`config.mk`:
```
export PLATFORM = ihp-sg13g2
export DESIGN_NAME = mant_mul_seq
export DESIGN_NICKNAME = d
export VERILOG_FILES = /design/src/rtl/mul_pkg.sv /design/src/rtl/adder18.sv /design/src/rtl/mant_mul_seq.sv
export SDC_FILE = /design/constraint.sdc
export NUM_CORES = 1
export LEC_CHECK = 0
export BUFFER_PORTS_ARGS = -buffer_cell sg13g2_buf_2
export CELL_PAD_IN_SITES_DETAIL_PLACEMENT = 0
export CELL_PAD_IN_SITES_GLOBAL_PLACEMENT = 2
export CORE_MARGIN = 20
export CORE_UTILIZATION = 34
export CTS_CLUSTER_SIZE = 5
export DETAILED_ROUTE_END_ITERATION = 10
export GPL_TIMING_DRIVEN = 0
export PLACE_DENSITY = 0.83
export SLEW_MARGIN = 15
export SYNTH_ARGS = -nofsm -noshare
export SYNTH_HDL_FRONTEND = slang
export SYNTH_SLANG_ARGS = --single-unit
```
`constraint.sdc`:
```
create_clock -name clk -period 1.6 [get_ports clk]
set_input_delay 0 -clock clk [delete_from_list [all_inputs] [get_ports clk]]
set_output_delay 0 -clock clk [all_outputs]
set_load 0.05 [all_outputs]
```
`src/rtl/mul_pkg.sv`:
```
// Shared constants and types for the sequential mantissa multiplier.
// Holds the operand width, the iteration counter width and the FSM state encoding.
// No logic lives here; everything is elaboration-time only.
package mul_pkg;

    localparam int WIDTH = 9;
    localparam int PW    = 2 * WIDTH;
    localparam int CNT_W = 4;

    typedef enum logic [1:0] {
        IDLE = 2'd0,
        RUN  = 2'd1,
        DONE = 2'd2
    } state_t;

endpackage

```
`src/rtl/adder18.sv`:
```
// 18-bit unsigned adder shared by the mantissa datapaths.
// Purely combinational, zero latency.
// No handshake; the carry-out is dropped because callers guarantee it is never set.
module adder18 (
    input  logic [17:0] a_i,
    input  logic [17:0] b_i,
    output logic [17:0] s_o
);

    assign s_o = a_i + b_i;

endmodule

```
`src/rtl/mant_mul_seq.sv`:
```
// Shift-and-add unsigned mantissa multiplier, one multiplier bit per clock.
// Latency: product valid exactly WIDTH edges after the accepting edge.
// Backpressure: in_ready only in IDLE; product held stable in DONE until out_ready.
module mant_mul_seq
    import mul_pkg::*;
#(
    parameter int WIDTH = mul_pkg::WIDTH
) (
    input  logic                 clk,
    input  logic                 rst_n,
    input  logic                 in_valid,
    output logic                 in_ready,
    input  logic [WIDTH-1:0]     a,
    input  logic [WIDTH-1:0]     b,
    output logic                 out_valid,
    input  logic                 out_ready,
    output logic [2*WIDTH-1:0]   p,
    output logic                 busy
);

    localparam int PWL = 2 * WIDTH;
    localparam logic [CNT_W-1:0] CNT_LAST = CNT_W'(WIDTH - 1);

    state_t           state_q, state_d;
    logic [PWL-1:0]   mcand_q, mcand_d;
    logic [WIDTH-1:0] mplr_q,  mplr_d;
    logic [PWL-1:0]   acc_q,   acc_d;
    logic [CNT_W-1:0] cnt_q,   cnt_d;
    logic [PWL-1:0]   sum;

    // Every accumulation goes through the shared adder.
    adder18 u_adder (
        .a_i (acc_q),
        .b_i (mcand_q),
        .s_o (sum)
    );

    // State register; reset abandons any operation in flight.
    always_ff @(posedge clk or negedge rst_n) begin
        if (!rst_n) begin
            state_q <= IDLE;
        end else begin
            state_q <= state_d;
        end
    end

    // Next state: RUN always lasts WIDTH edges, no early exit on zero operands.
    always_comb begin
        state_d = state_q;
        case (state_q)
            IDLE:    if (in_valid)          state_d = RUN;
            RUN:     if (cnt_q == CNT_LAST) state_d = DONE;
            DONE:    if (out_ready)         state_d = IDLE;
            default:                        state_d = IDLE;
        endcase
    end

    // Outputs: product gated to zero outside DONE.
    always_comb begin
        in_ready  = (state_q == IDLE);
        out_valid = (state_q == DONE);
        busy      = (state_q != IDLE);
        p         = out_valid ? acc_q : '0;
    end

    // Datapath next state: capture in IDLE, shift-and-add in RUN, hold otherwise.
    always_comb begin
        mcand_d = mcand_q;
        mplr_d  = mplr_q;
        acc_d   = acc_q;
        cnt_d   = cnt_q;
        case (state_q)
            IDLE: begin
                if (in_valid) begin
                    mcand_d = {{(PWL-WIDTH){1'b0}}, a};
                    mplr_d  = b;
                    acc_d   = '0;
                    cnt_d   = '0;
                end
            end
            RUN: begin
                if (mplr_q[0]) begin
                    acc_d = sum;
                end
                // Bits shifted past the top are dropped; they never reach acc for WIDTH-bit operands.
                mcand_d = mcand_q << 1;
                mplr_d  = mplr_q >> 1;
                cnt_d   = cnt_q + 1'b1;
            end
            default: ;
        endcase
    end

    // Datapath registers.
    always_ff @(posedge clk or negedge rst_n) begin
        if (!rst_n) begin
            mcand_q <= '0;
            mplr_q  <= '0;
            acc_q   <= '0;
            cnt_q   <= '0;
        end else begin
            mcand_q <= mcand_d;
            mplr_q  <= mplr_d;
            acc_q   <= acc_d;
            cnt_q   <= cnt_d;
        end
    end

endmodule

```
==> impl_metrics.env, run 1 <==
export IMPL_yosysTopAreaCellShare=0.437
export IMPL_grt_total_usage=0.0612
export IMPL_dp_slack_ns=-0.518
export IMPL_syn_avg_cell_area_sq_um=14.3
export IMPL_synth_area_leaders="dfrbpq_1 (44%), o21ai_1 (8.1%), a21oi_1 (6.2%)"
export IMPL_hold_violations=0
export IMPL_critPathLaunchType="flop"
export IMPL_p_leak_nw=603
export IMPL_worstPathMaxFanout=6
export IMPL_fin_nets=530
export IMPL_final_area_sq_um=6880
export IMPL_grt_antenna_before_repair=0
export IMPL_maxClockFrequency_mhz=558
export IMPL_fillers=1038
export IMPL_cts_buffer_depth=2
export IMPL_cts_tree="done"
export IMPL_ys_ff_latch=51
export IMPL_reg2reg_from="acc_q[1]$_DFFE_PN0P_"
export IMPL_htree_levels=3
export IMPL_grt_ovfl_total=0
export IMPL_dp_hpwl_microns=9770
export IMPL_slew_viol_final=0
export IMPL_finalPower_w=0.00573
export IMPL_violations="negative setup slack"
export IMPL_fin_util=0.427
export IMPL_path_clk_slew_ns=0.05
export IMPL_clk_latency_ns=0.24
export IMPL_setup_slack_ns=-0.193
export IMPL_grt_pass1_wl_microns=19900
export IMPL_routed_wl_microns=12800
export IMPL_syn_inst=399
export IMPL_place_congestion=0.499
export IMPL_drv_fanout=0
export IMPL_arrival_ns=1.92
export IMPL_vias_per_cell=6.03
export IMPL_drv_cap=0
export IMPL_min_path_type="in2reg"
export IMPL_numPortBuffers=42
export IMPL_drive_above_1_share=0.145
export IMPL_rsz0062_at_grt="yes"
export IMPL_synthToLayoutAreaGrowth_pct=20.3
export IMPL_slew_headroom=0.825
export IMPL_synthDistinctLibCells=26
export IMPL_ys_seq_area_frac=0.437
export IMPL_clkSinkCount=51
export IMPL_synth_top_area_cell="dfrbpq_1"
export IMPL_tns_ns=-1.25
export IMPL_taps=0
export IMPL_synth_yosys_warnings=1
export IMPL_tightest_slew_ns=0.439
export IMPL_placed_area_sq_um=6330
export IMPL_ys_flop_type="dfrbpq_1"
export IMPL_drt_iter0_markers=145
export IMPL_wl_per_cell_microns=25.1
export IMPL_fp_dieW_microns=170
export IMPL_grt_pass1_vias=3069
export IMPL_setup_viol=10
export IMPL_synth_nets=421
export IMPL_io_pins=43
export IMPL_synth_common_cells="dfrbpq_1 (51), o21ai_1 (51), nand2_1 (40)"
export IMPL_diodes=0
export IMPL_core_area_sq_um=16100
export IMPL_p_per_area_nw_per_um2=833
export IMPL_die_area_sq_um=28800
export IMPL_outcome="finished with violations"
export IMPL_postRouteAntennaNets=0
export IMPL_drt_pass1_iter_count=4
export IMPL_vias=3083
export IMPL_die_h_microns=170
export IMPL_drc_errors=0
export IMPL_reg2reg_depth=13
export IMPL_peakVddDrop_uv=9330
export IMPL_syn_area_sq_um=5720
export IMPL_min_path_cells=4
export IMPL_worstPathRequired_ns=1.73
export IMPL_cts_buffers=9
export IMPL_start_util=0.355
export IMPL_hp_start="a[3]"
export IMPL_cp_startpoint="acc_q[1]$_DFFE_PN0P_"
export IMPL_cts_root_buf="buf_4"
export IMPL_finClkSkew_ns=0.00691
export IMPL_rows=33
export IMPL_period_needed_ns=1.79
export IMPL_cp_end_kind="flop"
export IMPL_grt_max_degree=9
export IMPL_path_class="reg2reg"
export IMPL_period_share=1.12
-- cell usage in the layout, fill, tap and decap left out, types with 5 or more instances in the layout --
cell,n
o21ai_1,51
a21oi_2,6
a22oi_1,13
a21oi_1,34
inv_1,28
nand2_1,40
buf_4,13
xnor2_1,14
a21o_1,20
xor2_1,5
and2_1,24
nor2b_1,17
nand3_1,9
nor2_1,20
nand3b_1,6
dfrbpq_1,47
dlygate4sd3_1,10
buf_1,58
buf_2,45
nor3_1,14
-- report_power, final --
part	internal, W	total (W)	switching, W
logic	0.00102	0.00239	0.00137
registers	0.00246	0.00282	0.000364
clock network	0.000217	0.000516	0.000298
-- critical path, cell delays in order (launching register included) --
cell and delay (ns):
dfrbpq_2 0.20, a21o_1 0.11, a221oi_1 0.21, o21ai_1 0.12, a21o_1 0.12, a221oi_1 0.15
buf_2 0.16, buf_1 0.08, a21o_1 0.12, buf_1 0.08, a21oi_2 0.05, o21ai_1 0.09
nand2b_1 0.09, mux2_1 0.09
-- final cells by class --
cell class / count / area, sq um / area share
Buffer: 21 / 156 / 0.0227
Clock buffer: 9 / 131 / 0.0190
Clock inverter: 5 / 27.2 / 0.00396
Inverter: 24 / 132 / 0.0193
Multi-Input combinational cell: 302 / 2960 / 0.431
Sequential cell: 51 / 2510 / 0.364
Timing Repair Buffer: 99 / 965 / 0.140
-- state kept, by name (all words and copies together), names as in the netlist --
signal   flops
state_q      2
acc_q       18
mcand_q     18
mplr_q       9
cnt_q        4
-- final timing paths --
path	endpoint	slack (ns)
setup / recovery	acc_q[14]$_DFFE_PN0P_	-0.19
hold / removal	mcand_q[3]$_DFFE_PN0P_	0.01
setup reg to reg	acc_q[14]$_DFFE_PN0P_	-0.19
hold reg to reg	mplr_q[3]$_DFFE_PN0P_	0.29
max in group asynchronous	acc_q[12]$_DFFE_PN0P_	1.12
min in group asynchronous	mcand_q[13]$_DFFE_PN0P_	0.15
-- routing by layer --
layer | wire (microns) | GRT usage
Metal2 | 6640 | 0.150
Metal4 | 295 | 0
Metal3 | 5900 | 0.101
Metal5 | 0 | 0
-- through the flow --
stage / instances / hold slack [ns]
6_report: 511 / 0.0106
5_1_grt: 511 / 0.00133
4_1_cts: 506 / 0.0000701
3_5_place_dp: 472 / 0.213
3_3_place_gp: 441 / 0.208
2_1_floorplan: 399 / 0.0970
-- cells by family after synthesis --
logic type / synth area share
simple gates: 0.233
buf+inv: 0.0511
xor+xnor: 0.0482
flops: 0.437
compound gates: 0.224
mux: 0.00634
-- what timing repair did --
item / 4_1_cts / 5_1_grt
setup endpoints to repair: 18 / 17
resized for setup: 21 / 7
hold endpoints to repair: 7 / 3
pin swaps: 12 / 8
setup buffers: 15 / 5
hold buffers: 7 / 3
Power figures use the tool's default switching activity.
==> run 2, diff against run 1 <==
CORE_ASPECT_RATIO = 0.75   (was not set)
==> impl_metrics.env, run 2 (same netlist as run 1, synthesis figures left out) <==
export IMPL_outcome="finished with violations"
export IMPL_violations="negative setup slack"
export IMPL_dp_slack_ns=-0.540
export IMPL_swShare=0.349
export IMPL_core_area_sq_um=16400
export IMPL_drive_above_1_share=0.157
export IMPL_cp_cell_sequence="a21o_1, a221oi_1, o21ai_1, a21o_1, a221oi_1, buf_2, a21oi_2, and2_1, xnor2_1, a21o_1, a21o_1"
export IMPL_routed_wl_microns=13300
export IMPL_slew_viol_final=0
export IMPL_drc_errors=0
export IMPL_rows=29
export IMPL_drv_cap=0
export IMPL_setup_slack_ns=-0.151
export IMPL_worstPathMaxFanout=6
export IMPL_dp_hpwl_microns=10300
export IMPL_postRouteAntennaNets=0
export IMPL_crit_path_frequent_cell="a21o_1"
export IMPL_fillers=1044
export IMPL_reg2reg_depth=11
export IMPL_io_pins=43
export IMPL_clk_latency_ns=0.18
export IMPL_rsz0062_at_grt="yes"
export IMPL_taps=0
export IMPL_vias_per_cell=6.20
export IMPL_most_common_layout_cells="buf_1 (62), o21ai_1 (51), buf_2 (48)"
export IMPL_die_area_sq_um=28900
export IMPL_seq_power_share=0.465
export IMPL_switchingPower_w=0.00213
export IMPL_start_util=0.350
export IMPL_path_class="reg2reg"
export IMPL_diodes=0
export IMPL_hold_end="mcand_q[0]$_DFFE_PN0P_"
export IMPL_timing_rr_end="acc_q[13]$_DFFE_PN0P_"
export IMPL_cp_startpoint="mcand_q[0]$_DFFE_PN0P_"
export IMPL_critPathLaunchType="flop"
export IMPL_ctsHoldBuffers=0
export IMPL_p_per_area_nw_per_um2=886
export IMPL_tns_ns=-0.906
export IMPL_min_path_cells=3
export IMPL_cts_buffer_depth=2
export IMPL_grt_max_degree=9
export IMPL_fin_util=0.421
export IMPL_arrival_ns=1.81
export IMPL_worst_path_stages=11
export IMPL_period_needed_ns=1.75
export IMPL_slew_headroom=0.870
export IMPL_dp_cells=472
export IMPL_reg2reg_from="mcand_q[0]$_DFFE_PN0P_"
export IMPL_place_congestion=0.470
export IMPL_tightest_slew_ns=0.326
export IMPL_p_clk_frac=0.126
export IMPL_synthToLayoutAreaGrowth_pct=20.5
export IMPL_top_regs="acc_q (18), mcand_q (18), mplr_q (9)"
export IMPL_reg2reg_slack_ns=-0.15
export IMPL_wl_per_cell_microns=26.2
export IMPL_grt_total_usage=0.0627
export IMPL_hp_start="a[0]"
export IMPL_max_stage_delay_ns=0.21
export IMPL_grt_pass1_wl_microns=20600
export IMPL_intPower_w=0.00398
export IMPL_maxClockFrequency_mhz=571
export IMPL_finalPower_w=0.00611
export IMPL_cp_slowest_cell="a221oi_1"
export IMPL_wl_metal2_microns=6440
export IMPL_period_share=1.09
export IMPL_cp_top_family="compound AO/OA/AOI/OAI gates"
export IMPL_fp_dieW_microns=190
export IMPL_drt_pass1_iter_count=4
export IMPL_cts_tree="done"
export IMPL_drt_iter0_markers=143
export IMPL_grt_antenna_before_repair=0
export IMPL_comb_power_share=0.408
export IMPL_fin_nets=526
export IMPL_die_h_microns=152
export IMPL_path_buf_inv=1
export IMPL_worstPathRequired_ns=1.66
export IMPL_peakVddDrop_uv=7210
export IMPL_hold_violations=0
export IMPL_htree_levels=3
export IMPL_cts_root_buf="buf_8"
export IMPL_wl_metal4_microns=420
export IMPL_grt_ovfl_total=0
export IMPL_final_common_cell="buf_1"
export IMPL_numPortBuffers=42
export IMPL_finClkSkew_ns=0.00500
export IMPL_vias=3154
export IMPL_clkSinkCount=51
export IMPL_drv_fanout=0
export IMPL_final_cells=509
export IMPL_path_clk_slew_ns=0.03
export IMPL_cts_buffers=9
export IMPL_grt_pass1_vias=3086
export IMPL_min_path_type="in2reg"
export IMPL_wl_metal3_microns=6450
export IMPL_setup_viol=10
export IMPL_p_leak_nw=621
export IMPL_cp_end_kind="flop"
==> run 2: cell count changes in the layout (fill, tap and decap cells not counted), moves of 3 or more <==
cell,before,now
buf_4,13,4
buf_1,58,62
buf_8,3,13
dlygate4sd3_1,10,0
buf_2,45,48
==> run 2: worst max path at each step <==
| stage | end | slack (ns) |
|---|---|---|
| floorplan | acc_q[12]$_DFFE_PN0P_ | 0.005 |
| global placement | acc_q[14]$_DFFE_PN0P_ | -0.38 |
| detailed placement | acc_q[13]$_DFFE_PN0P_ | -0.54 |
| CTS | acc_q[13]$_DFFE_PN0P_ | -0.11 |
| global route | acc_q[17]$_DFFE_PN0P_ | -0.25 |
| finish | acc_q[13]$_DFFE_PN0P_ | -0.15 |
==> run 2: cell type report <==
type	count	area, sq um	share of cell area
Sequential cell	51	2510	0.364
Clock buffer	11	227	0.0329
Buffer	21	174	0.0253
Inverter	24	131	0.0190
Clock inverter	5	27.2	0.00395
Timing Repair Buffer	95	849	0.123
Multi-Input combinational cell	302	2980	0.432
==> run 2: worst register-to-register path: cells and delay by family (launching register included) <==
kind            cells  stage delay, ns
compound gates      8            1.07
xor+xnor            1            0.12
buf+inv             1            0.15
flops               1            0.20
simple gates        1            0.11
==> run 2: power by group through the flow <==
stage               clock network (W)  registers (W)  logic [W]
CTS                          0.000783        0.00284    0.00236
finish                       0.000772        0.00284    0.00249
global placement                    0        0.00285    0.00200
floorplan                           0        0.00274    0.00155
detailed placement                  0        0.00286    0.00219
global route                 0.000828        0.00290    0.00277
==> run 2: timing repair <==
item / 4_1_cts / 5_1_grt
endpoints found under the setup margin: 18 / 18
resized for setup: 20 / 12
pin swaps: 10 / 2
setup buffers: 17 / 6
==> run 2: per-stage QoR <==
stage	cell area (sq um)	hold slack, ns
final	6890	0.0398
after CTS	6780	0.0267
after floorplan	5730	0.0970
after global placement	6110	0.208
after global routing	6890	0.0273
after detailed placement	6330	0.222
==> run 2: per-layer routing <==
| layer | track usage | part of all wire |
|---|---|---|
| Metal2 | 0.148 | 0.48 |
| Metal3 | 0.107 | 0.48 |
| Metal4 | 0 | 0.032 |
| Metal5 | 0 | 0.0017 |
==> run 3, diff against run 2 <==
CORE_UTILIZATION = 37   (was 34)
PLACE_DENSITY = 0.86   (was 0.83)
SKIP_CTS_REPAIR_TIMING = 1   (was not set)
clock period = 2 ns   (was 1.6 ns; I/O delays follow)
==> impl_metrics.env, run 3 (same netlist as run 1, synthesis figures left out) <==
export IMPL_taps=0
export IMPL_grt_pass1_vias=3070
export IMPL_drc_errors=0
export IMPL_cts_buffer_depth=2
export IMPL_path_clk_slew_ns=0.03
export IMPL_clkSinkCount=51
export IMPL_maxClockFrequency_mhz=544
export IMPL_wl_per_cell_microns=26.5
export IMPL_postRouteAntennaNets=0
export IMPL_period_share=0.920
export IMPL_grt_total_usage=0.0649
export IMPL_grt_ovfl_total=0
export IMPL_hold_violations=0
export IMPL_cp_end_kind="flop"
export IMPL_slew_viol_final=0
export IMPL_outcome="completed"
export IMPL_drive_above_1_share=0.122
export IMPL_arrival_ns=1.90
export IMPL_drv_fanout=0
export IMPL_hold_ws_ns=0.0461
export IMPL_period_needed_ns=1.84
export IMPL_synthToLayoutAreaGrowth_pct=15.6
export IMPL_clk_latency_ns=0.18
export IMPL_die_h_microns=148
export IMPL_drt_iter0_markers=123
export IMPL_grt_max_degree=9
export IMPL_dp_hpwl_microns=10200
export IMPL_drv_cap=0
export IMPL_grt_antenna_before_repair=0
export IMPL_io_pins=43
export IMPL_peakVddDrop_uv=28200
export IMPL_fin_nets=509
export IMPL_rows=27
export IMPL_p_leak_nw=521
export IMPL_fillers=932
export IMPL_slew_headroom=0.784
export IMPL_wl_metal4_microns=259
export IMPL_numPortBuffers=42
export IMPL_cts_buffers=9
export IMPL_tightest_slew_ns=0.542
export IMPL_final_common_cell="buf_1"
export IMPL_grt_pass1_wl_microns=20000
export IMPL_worstPathRequired_ns=2.06
export IMPL_cts_tree="done"
export IMPL_most_common_layout_cells="buf_1 (52), o21ai_1 (51), dfrbpq_1 (49)"
export IMPL_cts_root_buf="buf_8"
export IMPL_htree_levels=3
export IMPL_vias=3017
export IMPL_core_area_sq_um=14600
export IMPL_p_per_area_nw_per_um2=705
export IMPL_fp_dieW_microns=184
export IMPL_drt_pass1_iter_count=4
export IMPL_top_regs="acc_q (18), mcand_q (18), mplr_q (9)"
export IMPL_min_path_type="in2reg"
export IMPL_setup_slack_ns=0.160
export IMPL_start_util=0.392
export IMPL_diodes=0
export IMPL_dp_slack_ns=-0.133
export IMPL_place_congestion=0.490
export IMPL_rsz0062_at_grt="no"
export IMPL_critPathLaunchType="flop"
export IMPL_wl_metal3_microns=6470
export IMPL_finClkSkew_ns=0.00431
export IMPL_worstPathMaxFanout=8
export IMPL_vias_per_cell=6.16
export IMPL_setup_viol=0
export IMPL_path_class="reg2reg"
export IMPL_routed_wl_microns=13000
export IMPL_die_area_sq_um=27100
export IMPL_wl_metal2_microns=6250
[run 3: critical path: stages, from the launching register on]
cell and delay (ns):
dfrbpq_2 0.22, a21o_1 0.13, a221oi_1 0.22, o21ai_1 0.13
a21o_1 0.15, a221oi_1 0.14, buf_2 0.15, buf_1 0.09
a221oi_1 0.08, nor2_1 0.09, xnor2_1 0.11, o21ai_1 0.07
a21o_1 0.14
[run 3: layer usage]
metal | track usage | share of wire | up-vias
Metal4 | 0 | 0.020 | 0
Metal5 | 0 | 0 | -
Metal3 | 0.121 | 0.50 | 45
Metal1 | - | - | 1585
Metal2 | 0.141 | 0.48 | 1387
[run 3: final timing paths]
check / start / to / slack (ns) / depth (start not counted)
max in group asynchronous: rst_n / cnt_q[3]$_DFFE_PN0P_ / 1.24 / 4
hold / removal: b[8] / mplr_q[8]$_DFFE_PN0P_ / 0.05 / 3
min in group asynchronous: rst_n / mplr_q[2]$_DFFE_PN0P_ / 0.18 / 2
setup / recovery: mcand_q[0]$_DFFE_PN0P_ / acc_q[15]$_DFFE_PN0P_ / 0.16 / 12
hold reg to reg: mplr_q[2]$_DFFE_PN0P_ / mplr_q[2]$_DFFE_PN0P_ / 0.29 / 2
setup reg to reg: mcand_q[0]$_DFFE_PN0P_ / acc_q[15]$_DFFE_PN0P_ / 0.16 / 12
[run 3: stage by stage]
step / power, W / instance area, sq um / std cells / utilization / TNS [ns]
6_report: 0.00466 / 6610 / 490 / 0.453 / 0
5_1_grt: 0.00498 / 6610 / 490 / 0.453 / 0
4_1_cts: 0.00464 / 6570 / 486 / 0.450 / -0.806
3_5_place_dp: 0.00403 / 6330 / 472 / 0.433 / -0.659
3_3_place_gp: 0.00388 / 6100 / 441 / 0.418 / 0
2_1_floorplan: 0.00343 / 5720 / 399 / - / 0
[run 3: cell type report]
| cell class | count | area [sq um] | share of cell area |
|---|---|---|---|
| clock inverters | 5 | 27.2 | 0.00412 |
| flip-flops and latches | 51 | 2500 | 0.378 |
| multi-input cells | 302 | 2940 | 0.444 |
| repair buffers | 77 | 642 | 0.0971 |
| plain buffers | 22 | 161 | 0.0244 |
| inverters | 24 | 131 | 0.0198 |
| clock buffers | 9 | 212 | 0.0321 |
[run 3: report_power, final]
| part | internal, W | total, W | switching [W] |
|---|---|---|---|
| Combinational | 0.000706 | 0.00178 | 0.00108 |
| Sequential | 0.00197 | 0.00228 | 0.000305 |
| Clock | 0.000339 | 0.000601 | 0.000261 |
| Total | 0.00302 | 0.00466 | 0.00164 |
